`src/rtl/fetch_pc_ctrl.sv`:
```
// Fetch PC controller: owns the architectural PC, issues one IMEM request at a time, feeds IF/ID.
// Latency: two cycles per instruction (REQ accept, then WAIT for the response) at best.
// Backpressure: stall holds IF/ID and PC; a response that arrives under stall parks in a 1-entry skid buffer.
//
// Ports:
//   clk, rst_n                      clock / async active-low reset
//   NextPCSrc, br_target            redirect request and target from the branch unit
//   stall                           hazard-unit hold of IF/ID and PC
//   imem_req/addr/ready             request channel (one outstanding)
//   imem_rvalid/rdata               response channel
//   if_valid, if_pc, if_inst        instruction delivered to IF/ID
//   flush_ifid, flush_idex          wrong-path kill, combinational copy of NextPCSrc
module fetch_pc_ctrl #(
  parameter logic [31:0] RESET_PC = 32'h0000_0000,
  parameter logic [31:0] NOP_INST = 32'h0000_0013
) (
  input  logic        clk,
  input  logic        rst_n,
  input  logic        NextPCSrc,
  input  logic [31:0] br_target,
  input  logic        stall,
  output logic        imem_req,
  output logic [31:0] imem_addr,
  input  logic        imem_ready,
  input  logic        imem_rvalid,
  input  logic [31:0] imem_rdata,
  output logic        if_valid,
  output logic [31:0] if_pc,
  output logic [31:0] if_inst,
  output logic        flush_ifid,
  output logic        flush_idex
);

  typedef enum logic [1:0] {S_BOOT, S_REQ, S_WAIT, S_HOLD} state_t;

  state_t      state, state_nxt;
  logic [31:0] pc, pc_nxt;
  logic        kill, kill_nxt;
  logic [31:0] buf_inst, buf_inst_nxt;
  logic [31:0] buf_pc, buf_pc_nxt;
  logic        if_valid_nxt;
  logic [31:0] if_pc_nxt, if_inst_nxt;
  logic        deliver;
  logic [31:0] dlv_pc, dlv_inst;
  logic [31:0] redir_pc;
  logic        unused_tgt_lsbs;

  // Targets are forced to word alignment; the low bits carry no information here.
  assign redir_pc        = {br_target[31:2], 2'b00};
  assign unused_tgt_lsbs = ^br_target[1:0];

  assign imem_addr  = pc;
  assign flush_ifid = NextPCSrc;
  assign flush_idex = NextPCSrc;

  always_ff @(posedge clk or negedge rst_n) begin
    if (!rst_n) begin
      state <= S_BOOT;
    end else begin
      state <= state_nxt;
    end
  end

  always_comb begin
    state_nxt    = state;
    pc_nxt       = pc;
    kill_nxt     = kill;
    buf_inst_nxt = buf_inst;
    buf_pc_nxt   = buf_pc;
    imem_req     = 1'b0;
    deliver      = 1'b0;
    dlv_pc       = pc;
    dlv_inst     = imem_rdata;

    case (state)
      S_BOOT: begin
        state_nxt = S_REQ;
        if (NextPCSrc) pc_nxt = redir_pc;
      end
      S_REQ: begin
        imem_req = 1'b1;
        if (NextPCSrc) pc_nxt = redir_pc;
        if (imem_ready) begin
          state_nxt = S_WAIT;
          // The request just accepted is for the old path; its response must be dropped.
          if (NextPCSrc) kill_nxt = 1'b1;
        end
      end
      S_WAIT: begin
        if (NextPCSrc) begin
          pc_nxt = redir_pc;
          if (imem_rvalid) begin
            kill_nxt  = 1'b0;
            state_nxt = S_REQ;
          end else begin
            kill_nxt = 1'b1;
          end
        end else if (imem_rvalid) begin
          if (kill) begin
            // pc already holds the redirect target.
            kill_nxt  = 1'b0;
            state_nxt = S_REQ;
          end else if (!stall) begin
            deliver   = 1'b1;
            dlv_pc    = pc;
            dlv_inst  = imem_rdata;
            pc_nxt    = pc + 32'd4;
            state_nxt = S_REQ;
          end else begin
            buf_inst_nxt = imem_rdata;
            buf_pc_nxt   = pc;
            state_nxt    = S_HOLD;
          end
        end
      end
      S_HOLD: begin
        if (NextPCSrc) begin
          pc_nxt    = redir_pc;
          state_nxt = S_REQ;
        end else if (!stall) begin
          deliver   = 1'b1;
          dlv_pc    = buf_pc;
          dlv_inst  = buf_inst;
          pc_nxt    = pc + 32'd4;
          state_nxt = S_REQ;
        end
      end
      default: state_nxt = S_BOOT;
    endcase

    // IF/ID update: redirect kills, stall holds, otherwise a bubble unless something is delivered.
    if_valid_nxt = if_valid;
    if_pc_nxt    = if_pc;
    if_inst_nxt  = if_inst;
    if (NextPCSrc) begin
      if_valid_nxt = 1'b0;
      if_inst_nxt  = NOP_INST;
    end else if (deliver) begin
      if_valid_nxt = 1'b1;
      if_pc_nxt    = dlv_pc;
      if_inst_nxt  = dlv_inst;
    end else if (!stall) begin
      if_valid_nxt = 1'b0;
      if_inst_nxt  = NOP_INST;
    end
  end

  always_ff @(posedge clk or negedge rst_n) begin
    if (!rst_n) begin
      pc       <= RESET_PC;
      kill     <= 1'b0;
      buf_inst <= NOP_INST;
      buf_pc   <= 32'h0;
      if_valid <= 1'b0;
      if_pc    <= 32'h0;
      if_inst  <= NOP_INST;
    end else begin
      pc       <= pc_nxt;
      kill     <= kill_nxt;
      buf_inst <= buf_inst_nxt;
      buf_pc   <= buf_pc_nxt;
      if_valid <= if_valid_nxt;
      if_pc    <= if_pc_nxt;
      if_inst  <= if_inst_nxt;
    end
  end

endmodule

```
`config.mk`:
```
export PLATFORM = ihp-sg13g2
export DESIGN_NAME = fetch_pc_ctrl
export DESIGN_NICKNAME = d
export VERILOG_FILES = /design/src/rtl/fetch_pc_ctrl.sv
export SDC_FILE = /design/constraint.sdc
export NUM_CORES = 1
export LEC_CHECK = 0
export BUFFER_PORTS_ARGS = -buffer_cell sg13g2_buf_2
export CORE_ASPECT_RATIO = 0.6
export CORE_UTILIZATION = 50
export DETAILED_ROUTE_END_ITERATION = 6
export GPL_ROUTABILITY_DRIVEN = 0
export GPL_TIMING_DRIVEN = 0
export PLACE_DENSITY = 0.78
export SETUP_SLACK_MARGIN = 0.5
export SLEW_MARGIN = 20
export SYNTH_ARGS = -nofsm -noshare
export SYNTH_HDL_FRONTEND = slang
export SYNTH_SLANG_ARGS = --single-unit
```
`constraint.sdc`:
```
create_clock -name clk -period 1.3 [get_ports clk]
set_input_delay 0.13 -clock clk [delete_from_list [all_inputs] [get_ports clk]]
set_output_delay 0.13 -clock clk [all_outputs]
set_load 0.05 [all_outputs]
```
==> results of run 1 <==
==> per-stage QoR <==
stage                     std cells  worst slack, ns  area, µm²  setup TNS (ns)
after CTS                      1179          -0.0645      23100          -0.167
after detailed placement        971           -0.865      16900          -74.49
after global placement          892            -1.08      16300         -165.43
after floorplan                 727          -0.0251      14800          -0.108
==> synth_stat cells (all sizes together) <==
master  instances  area (µm²)
nor2           26         189
nand2          48         348
a21oi          46         417
inv            47         256
xor2            5        72.6
nand2b          6        54.4
xnor2           1        14.5
dfrbpq        162        7940
nand4          17         185
nand3b          1        12.7
or2             1        9.07
and4            3        43.5
nor3            8        87.1
nand3          29         263
a221oi          1        14.5
mux2           91        1650
and3            1        12.7
nor4            2        32.7
buf            65         604
and2           35         318
nor2b           6        54.4
o21ai          61         553
a22oi          46         499
or4             7         102
tielo           1        7.26
or3             1        12.7
a21o            9         114
==> cell families after synthesis <==
family	count (synthesis)
other	1
XOR/XNOR	6
AND/OR/NAND/NOR	191
multiplexers	91
AO/OA/AOI/OAI	163
buffers and inverters	112
flip-flops	162
==> repair_timing <==
| item | in CTS |
|---|---|
| gates resized for setup | 332 |
| pin swaps | 60 |
| setup buffers | 97 |
| endpoints found under the setup margin | 320 |
| endpoints found under the hold margin | 59 |
| hold buffers | 56 |
==> results.cfg, run 1 <==
[floorplan]
io_pins = 170
start_util = 0.518
num_rows = 33
die_y_um = 164
die_width_um = 250

[synth]
syn_inst = 726
synth_area_um2 = 13900
synth_cell_types = 32
synth_comb_area_leader = simple AND/OR/NAND/NOR gates
synth_xor_area_frac = 0.00628
avgSynthCellArea_um2 = 19.1
ys_seq_area_frac = 0.572
synth_seq_cells = 162
synth-simple-area-share = 0.124
ys.warnings.count = 1
synth_compound_area_frac = 0.115
synth.area.mux_share = 0.119

[clock_network]
ctsLongestPathBuffers = 3
clock-root-buffer = buf_8
cts-htree-levels = 5
cts.sinks = 162
cts_made_buffers = 49

[placed_design]
dp_hpwl_um = 26900
portBuffers = 165

[global_routing]
antenna_found_initial = 0
grt_max_degree = 17

[run_status]
outcome = aborted with a tool error
haltStage = global routing
stop_error = [ERROR DPL-0033] detailed placement checks failed during check placement.

[sta]
worstEndpointGrtRepair = imem_addr[18]$_DFFE_PN0P_/D
endpoint_type = register data pin
==> inputs of run 2 (changes only) <==
--- a/config.mk
+++ b/config.mk
@@ -6,13 +6,11 @@
 export NUM_CORES = 1
 export LEC_CHECK = 0
 export BUFFER_PORTS_ARGS = -buffer_cell sg13g2_buf_2
-export CORE_ASPECT_RATIO = 0.6
-export CORE_UTILIZATION = 50
+export CORE_UTILIZATION = 40
 export DETAILED_ROUTE_END_ITERATION = 6
 export GPL_ROUTABILITY_DRIVEN = 0
 export GPL_TIMING_DRIVEN = 0
-export PLACE_DENSITY = 0.78
-export SETUP_SLACK_MARGIN = 0.5
+export PLACE_DENSITY_LB_ADDON = 0.15
 export SLEW_MARGIN = 20
 export SYNTH_ARGS = -nofsm -noshare
 export SYNTH_HDL_FRONTEND = slang
==> constraint.sdc (replaced) <==
create_clock -name clk -period 1.7 [get_ports clk]
set_input_delay 0.17 -clock clk [delete_from_list [all_inputs] [get_ports clk]]
set_output_delay 0.17 -clock clk [all_outputs]
set_load 0.05 [all_outputs]
==> run 2 against run 1 <==
Effect of this change:
- the flow now finishes, with violations (fanout limit)
- synthesized cell count unchanged
- area after synthesis is the same
==> results.cfg, run 2 <==
[synth]
synth_top_flop_cell = dfrbpq_1
synth_seq_cells = 162
synth_cell_types = 32
yosys.area.top_type_share = 0.572
synth_area_um2 = 13900
yosysTopAreaCell = dfrbpq_1
synth.top_cells.by_count = dfrbpq_1 (162), mux2_1 (91), o21ai_1 (61), nand2_1 (48), inv_1 (47)
synth_area_leaders = dfrbpq_1 (57%), mux2_1 (12%), o21ai_1 (4.0%), a22oi_1 (3.6%), a21oi_1 (3.0%)
syn_inst = 726
ys_seq_area_frac = 0.572
yosysMostFrequentCell = dfrbpq_1
avgSynthCellArea_um2 = 19.1
ys.warnings.count = 1

[route]
drt_iter0_drc = 270
wl_per_cell_um = 32.4
post-route-drc-count = 0
avgViaCountPerCell = 6.03
firstDrtPassIters = 4
wl_um = 34700
vias = 6440
antenna_left = 0

[run_status]
outcome = complete, but fails checks
violations = fanout limit

[sta]
drv_slew = 0
max_slew_margin = 0.868
fin_worst_skew_ns = 0.00561
rsz0062_at_grt = false
drv_fanout = 1
fmax_ghz = 0.628
setup_viol = 0
min_period_over_period = 0.936
tightestPinTransition_ns = 0.331
period_minus_slack_ns = 1.59
report.final.hold_viol_count = 0

[clock_network]
ctsLongestPathBuffers = 3
path_clk_slew_ns = 0.03
cts.sinks = 162
cts_made_buffers = 49
cts_tree = built
cts-htree-levels = 5
insertion_delay_ns = 0.37
clock-root-buffer = buf_8

[final_layout]
drive_gt1_frac = 0.245
final_common_cell = buf_2
antenna_cells = 0
nets = 1138
final_util = 0.541
syn_to_final_growth_pct = 31.5
final_cell_mix = buf_2 (195), dfrbpq_1 (162), buf_1 (107), mux2_1 (91), o21ai_1 (61)

[placed_design]
dp_hpwl_um = 26600
portBuffers = 165

[setup_path]
worstPathRequired_ns = 1.95
cpPeakStageDelay_ns = 0.29
crit_buf_inv = 3
ff2ff_path_depth = 8
end_kind = flip-flop
path_depth = 8
crit_arrival_ns = 1.84
crit_family = simple AND/OR/NAND/NOR gates
critPathMaxFanout = 8
slowest_stage = nand4_1
path_class = flip-flop to flip-flop
cp_cell_sequence = buf_8, buf_1, nand4_1, nor3_2, buf_1, nand4_1, or4_1, nand3_1
startpoint_type = flip-flop

[global_routing]
antenna_found_initial = 0
grt_pass1_wl_um = 52100
track_usage = 0.0944
grt-ovfl-total = 0
grt_max_degree = 17
grt_pass1_vias = 7107

[pwr]
leakage_nw = 1100
total_power_w = 0.0149
power.density_nw_per_um2 = 819
vdd_ir_drop_max_mv = 15.8

[floorplan]
num_rows = 48
die_y_um = 221
die_width_um = 221
n_tap_cell = 0
die-area_um2 = 48900
io_pins = 170
start_util = 0.411
core_um2 = 33700

[min_path]
hold_class = primary input to flip-flop
holdPathStages = 2

[job]
cap_viol_max_count = 0
[run 2: layout make-up]
cell class,count,area [µm²]
Clock buffer,49,1500
Multi-Input combinational cell,451,5070
Fill cell,1871,15500
Inverter,47,258
Buffer,64,599
Timing Repair Buffer,291,2840
Clock inverter,2,10.9
Sequential cell,162,7940
Tie cell,2,14.5
[run 2: cells by family after synthesis]
group / after synthesis / share of synthesized area
buf+inv: 112 / 0.0620
flops: 162 / 0.572
simple gates: 191 / 0.124
xor+xnor: 6 / 0.00628
other cells: 1 / 0.000523
mux: 91 / 0.119
compound gates: 163 / 0.115
[run 2: path summary, 6_finish.rpt]
check	start	to	slack [ns]
setup / recovery	imem_addr[13]	imem_addr[25]	0.11
hold / removal	imem_rdata[31]	buf_inst[31]	0.02
setup reg to reg	imem_addr[13]	imem_addr[25]	0.11
hold reg to reg	buf_pc[1]	buf_pc[1]	0.27
min in group asynchronous	rst_n	if_pc[13]	0.34
max in group asynchronous	rst_n	buf_inst[25]	0.90
[run 2: timing repair]
action                                 in CTS  in global routing
pin swaps                                   2                  1
setup endpoints to repair                  66                 90
hold buffers                               41                  0
setup buffers                               4                  5
cloned                                      0                  0
resized for setup                          13                 11
endpoints found under the hold margin      41                  0
[run 2: worst reg2reg max path, stage delays in order, from the launching register on]
cell and delay [ns]:
dfrbpq_1 0.19, buf_8 0.08, buf_1 0.14, nand4_1 0.29, nor3_2 0.15, buf_1 0.19, nand4_1 0.19, or4_1 0.20
nand3_1 0.04
[run 2: power by group]
group	total, W	internal (W)	switching [W]
clock network	0.00408	0.00279	0.00129
logic	0.00371	0.00136	0.00235
registers	0.00715	0.00670	0.000446
[run 2: per-stage QoR]
stage          instances  setup WS (ns)  area [µm²]  setup TNS [ns]  hold slack [ns]
2_1_floorplan        727          0.249       13900               0            0.242
5_1_grt             1068         0.0118       18200               0          0.00189
6_report            1068          0.109       18200               0           0.0236
4_1_cts             1064        0.00577       18200               0          0.00269
3_3_place_gp         892         -0.800       15400         -121.62            0.265
3_5_place_dp         968         -0.356       15900           -9.79            0.268
[run 2: routing by layer]
metal / track usage / part of all wire / routed length, µm / up-vias
Metal5: 0 / 0 / 0 / -
Metal2: 0.221 / 0.51 / 17800 / 2997
Metal1: - / - / - / 3343
Metal4: 0.00117 / 0.017 / 598 / 0
Metal3: 0.161 / 0.47 / 16200 / 100
Note: power is estimated with default switching activity, not from simulation.
==> inputs of run 3 (changes only) <==
==> constraint.sdc (replaced) <==
create_clock -name clk -period 1.29 [get_ports clk]
set_input_delay 0.129 -clock clk [delete_from_list [all_inputs] [get_ports clk]]
set_output_delay 0.129 -clock clk [all_outputs]
set_load 0.05 [all_outputs]
==> run 3 against run 2 <==
Effect of this change:
- the run ends with fanout limit, setup timing unresolved
- largest cell class unchanged
- first-iteration DRC count grew 31%
- non-clock buffer count grew 48
- cell count grew 5.0%
- combinational power grew 44%
- via count grew 5.7%
- critical endpoint is now imem_addr[18]
- flip-flop and latch count is the same
- sequential power grew 33%
==> results.cfg, run 3 (same netlist as run 2, synthesis figures left out) <==
[clock_network]
insertion_delay_ns = 0.37
ctsLongestPathBuffers = 3
cts_made_buffers = 49
path_clk_slew_ns = 0.03
cts-htree-levels = 5
cts_tree = built
clock-root-buffer = buf_8
cts.sinks = 162

[setup_path]
startpoint_type = flip-flop
critPathMaxFanout = 5
worstPathRequired_ns = 1.53
crit_arrival_ns = 1.54
path_class = flip-flop to flip-flop
end_kind = flip-flop
r2r_slack_ns = -0.01

[floorplan]
io_pins = 170
die_width_um = 221
die-area_um2 = 48900
start_util = 0.411
die_y_um = 221
core_um2 = 33700
n_tap_cell = 0
num_rows = 48

[route]
wl_per_cell_um = 32.1
metal2Wirelength_um = 18300
vias = 6810
antenna_left = 0
post-route-drc-count = 0
top_layer = Metal5
wl_um = 36000
firstDrtPassIters = 4
avgViaCountPerCell = 6.07
drt_iter0_drc = 355
metal4_length_um = 997
metal3_length_um = 16700

[run_status]
outcome = complete, but fails checks
violations = fanout limit, setup timing

[sta]
worst_slack_ns = -0.0125
period_minus_slack_ns = 1.30
max_slew_margin = 0.896
rsz0062_at_grt = true
tightestPinTransition_ns = 0.260
fin_worst_skew_ns = 0.00666
min_period_over_period = 1.01
fmax_ghz = 0.768
drv_slew = 0
report.final.hold_viol_count = 0
drv_fanout = 1
setup_viol = 2
finalSetupTns_ns = -0.0147

[final_layout]
final_common_cell = buf_2
antenna_cells = 0
final_cell_mix = buf_2 (193), dfrbpq_1 (144), buf_1 (104), mux2_1 (91), dlygate4sd3_1 (62)
fin_cells = 1121
drive_gt1_frac = 0.293
syn_to_final_growth_pct = 39.9
nets = 1186
final_area_um2 = 19400

[pwr]
leakage_nw = 1060
vdd_ir_drop_max_mv = 14.2
power.density_nw_per_um2 = 1040

[job]
cap_viol_max_count = 0

[placed_design]
dp_hpwl_um = 26900
portBuffers = 165
place_inst = 969
dpl_cell_area_um2 = 16000

[global_routing]
grt_pass1_wl_um = 53400
grt_pass1_vias = 7233
track_usage = 0.0972
antenna_found_initial = 0
grt_max_degree = 17
grt-ovfl-total = 0

[min_path]
hold_class = primary input to flip-flop
-- run 3: worst max-delay path, stage by stage, from the launching register on --
cell	delay, ns
dfrbpq_2	0.19
buf_8	0.07
nand4_1	0.15
buf_1	0.12
nor4_2	0.13
buf_2	0.13
nand3_1	0.11
xnor2_1	0.16
o21ai_1	0.11
-- run 3: cell type report --
class	instances	area, µm²
buffer	60	621
clock buffer	54	1540
clock inverter	2	10.9
fill	1771	14300
inverter	47	259
multi-input combinational	451	5130
sequential	162	7970
tie	2	14.5
timing repair buffer	343	3850
-- run 3: path summary, 6_finish.rpt --
kind | from | end | cells after the start
min in group asynchronous | rst_n | state[1] | 2
min reg2reg | buf_pc[0] | buf_pc[0] | 1
max reg2reg | imem_addr[9] | imem_addr[18] | 8
max in group asynchronous | rst_n | buf_pc[2] | 5
min | br_target[16] | imem_addr[16] | 3
max | imem_addr[9] | imem_addr[18] | 8
-- run 3: metal layers --
layer / GRT usage / vias to the layer above
Metal3: 0.162 / 141
Metal4: 0.00251 / 2
Metal1: - / 3450
Metal5: 0 / -
Metal2: 0.231 / 3217
-- run 3: repair_timing --
action / CTS / global route
setup endpoints to repair: 151 / 134
pin swaps: 7 / 17
hold buffers: 62 / 0
hold endpoints to repair: 64 / 0
setup buffers: 28 / 14
gates resized for setup: 88 / 43
-- run 3: metrics by stage --
stage,hold slack (ns),power (W),utilization,setup WS [ns]
2_1_floorplan,0.201,0.0126,-,-0.0367
3_3_place_gp,0.266,0.0141,0.457,-1.21
3_5_place_dp,0.267,0.0143,0.474,-0.774
4_1_cts,0.00247,0.0201,0.565,-0.0105
5_1_grt,0.0177,0.0210,0.575,-0.0929
6_report,0.0276,0.0202,0.575,-0.0125
-- run 3: report_power, final --
group	total [W]	switching, W	internal, W
Combinational	0.00533	0.00319	0.00214
Sequential	0.00948	0.000611	0.00887
Clock	0.00542	0.00170	0.00372
Total	0.0202	0.00551	0.0147
==> inputs of run 4 (changes only) <==
--- a/config.mk
+++ b/config.mk
@@ -5,6 +5,7 @@
 export SDC_FILE = /design/constraint.sdc
 export NUM_CORES = 1
 export LEC_CHECK = 0
+export ABC_AREA = 1
 export BUFFER_PORTS_ARGS = -buffer_cell sg13g2_buf_2
 export CORE_UTILIZATION = 40
 export DETAILED_ROUTE_END_ITERATION = 6
==> run 4 against run 3 <==
Effect of this change:
- the flow still finishes with violations (fanout limit, setup timing)
- clock skew is 0.0031 ns higher
- flip-flop and latch count stayed put
- highest routed layer unchanged
- first-iteration DRC count up 30%
- total power grew 19%
- area after synthesis up 8.2%
- fmax decreased by 43%
- largest power group unchanged
- sequential power up 9%
- cell count is 27% higher
- global-route usage up 0.44 points
- critical path depth increased by 10
- design area rose by 6.0%
- synthesized cell count is 41% higher
==> results.cfg, run 4 <==
[setup_path]
crit_buf_inv = 5
end_kind = flip-flop
slowest_stage = dfrbpq_2
startpoint_type = flip-flop
rr_startpoint = imem_addr[3]
cpPeakStageDelay_ns = 0.19
crit_arrival_ns = 2.54
cp_cell_sequence = nand3_1, buf_1, nor3_2, nand4_1, buf_2, nor3_2, nand4_1, nor3_2, nand4_1, buf_4, nor3_2, nand4_1, buf_4, nor3_2, buf_2, nand2_2, a21oi_1, o21ai_1
path_class = flip-flop to flip-flop
cpMostUsedCell = nor3_2
startpoint = imem_addr[3]
worstPathRequired_ns = 1.54
critPathMaxFanout = 3
crit_family = simple AND/OR/NAND/NOR gates

[sta]
drv_fanout = 1
min_period_over_period = 1.77
fin_worst_skew_ns = 0.00978
report.final.hold_viol_count = 0
finalSetupTns_ns = -12.47
fmax_ghz = 0.437
hold_ws_ns = 0.0253
tightestPinTransition_ns = 0.337
rsz0062_at_grt = true
drv_slew = 0
worst_slack_ns = -0.996
max_slew_margin = 0.866
period_minus_slack_ns = 2.29
setup_viol = 30

[route]
wl_per_cell_um = 28.6
metal2Wirelength_um = 20900
drt_iter0_drc = 463
metal3_length_um = 18100
avgViaCountPerCell = 5.92
metal4_length_um = 1680
post-route-drc-count = 0
vias = 8413
firstDrtPassIters = 5
antenna_left = 0
wl_um = 40700

[final_layout]
drive_gt1_frac = 0.234
syn_to_final_growth_pct = 37.1
antenna_cells = 0
fin_cells = 1421
fillers = 2038
final_cell_mix = o21ai_1 (232), buf_2 (200), nand2_1 (200), dfrbpq_1 (154), buf_1 (140)
final_common_cell = o21ai_1
final_util = 0.564
nets = 1490

[synth]
synth_cell_types = 23
ys.warnings.count = 1
synth_top_flop_cell = dfrbpq_1
synth.top_cells.by_count = o21ai_1 (232), nand2_1 (207), dfrbpq_1 (162), inv_1 (106), a21oi_1 (84)
syn_inst = 1026
synth_area_leaders = dfrbpq_1 (53%), o21ai_1 (14%), nand2_1 (10%), a21oi_1 (5.1%), inv_1 (3.8%)
avgSynthCellArea_um2 = 14.6
synth_seq_cells = 162
ys_seq_area_frac = 0.529
yosysTopAreaCell = dfrbpq_1
yosysMostFrequentCell = o21ai_1
synth_area_um2 = 15000
yosys.area.top_type_share = 0.529

[min_path]
hold_start = br_target[4]
hold_class = primary input to flip-flop

[clock_network]
cts.sinks = 162
insertion_delay_ns = 0.37
ctsLongestPathBuffers = 3
path_clk_slew_ns = 0.03
clock-root-buffer = buf_8
cts_made_buffers = 49
cts-htree-levels = 5
cts_tree = built

[placed_design]
dp_hpwl_um = 30600
pre_cts_slack_ns = -1.60
portBuffers = 165
place_inst = 1285

[global_routing]
grt_pass1_wl_um = 60500
antenna_found_initial = 0
grt_pass1_vias = 8570
grt-ovfl-total = 0
grt_max_degree = 17
track_usage = 0.102

[pwr]
vdd_ir_drop_max_mv = 37.8
leakage_nw = 1140
power.density_nw_per_um2 = 1170

[floorplan]
die_y_um = 229
core_um2 = 36500
num_rows = 50
n_tap_cell = 0
die_width_um = 229
die-area_um2 = 52300
io_pins = 170
start_util = 0.411

[run_status]
violations = fanout limit, setup timing
outcome = complete, but fails checks

[job]
cap_viol_max_count = 0
## run 4: changes by cell type after synthesis, sizes merged, moves of 20 or more
| cell | before | now |
|---|---|---|
| a22oi | 46 | 7 |
| nor2 | 26 | 49 |
| a21oi | 46 | 84 |
| nand3 | 29 | 9 |
| mux2 | 91 | 3 |
| inv | 47 | 110 |
| nand2 | 48 | 207 |
| o21ai | 61 | 232 |
| and2 | 35 | 4 |
| nor2b | 6 | 33 |
## run 4: final cells by class
type	instances	area (µm²)	area share
Multi-Input combinational cell	681	5990	0.292
Clock inverter	2	10.9	0.000529
Sequential cell	162	7950	0.387
Inverter	110	655	0.0319
Tie cell	2	14.5	0.000706
Buffer	68	700	0.0341
Timing Repair Buffer	346	3730	0.181
Clock buffer	50	1510	0.0735
## run 4: routing by layer
metal	up-vias	track usage	share of wire
Metal3	239	0.161	0.44
Metal5	-	0	0.00066
Metal2	3894	0.251	0.51
Metal1	4277	-	-
Metal4	3	0.00343	0.041
## run 4: repair_timing
| item | in CTS | in global routing |
|---|---|---|
| resized for setup | 83 | 92 |
| pin swaps | 13 | 23 |
| setup buffers | 65 | 38 |
| hold buffers | 22 | 8 |
| endpoints found under the setup margin | 154 | 138 |
| endpoints found under the hold margin | 22 | 8 |
## run 4: worst paths after layout
check	endpoint	slack, ns	cells past startpoint
min	imem_addr[4]	0.03	4
min in group asynchronous	if_pc[22]	0.13	2
max	imem_addr[29]	-1.0	18
max in group asynchronous	buf_inst[3]	0.54	4
min reg2reg	buf_pc[0]	0.27	2
max reg2reg	imem_addr[29]	-1.0	18
## run 4: metrics by stage
step / power (W) / area [µm²]
6_report: 0.0241 / 20600
5_1_grt: 0.0253 / 20600
4_1_cts: 0.0236 / 19800
3_5_place_dp: 0.0176 / 17200
3_3_place_gp: 0.0173 / 16500
2_1_floorplan: 0.0150 / 15000
## run 4: logic make-up after synthesis
kind of cell | share of synthesized area
compound gates | 0.212
xor+xnor | 0.00871
buf+inv | 0.0759
flops | 0.529
mux | 0.00363
other cells | 0.000484
simple gates | 0.170
## run 4: worst register-to-register path, delay by kind of cell, from the launching register on
kind,cells,stage delay (ns)
DFF,1,0.19
and+or+nand+nor,11,1.24
AOI/OAI and AO/OA,2,0.19
buffers and inverters,5,0.56
## run 4: where the power goes
part           internal, W  switching, W
Combinational      0.00306       0.00537
Sequential         0.00960      0.000703
Clock              0.00369       0.00170
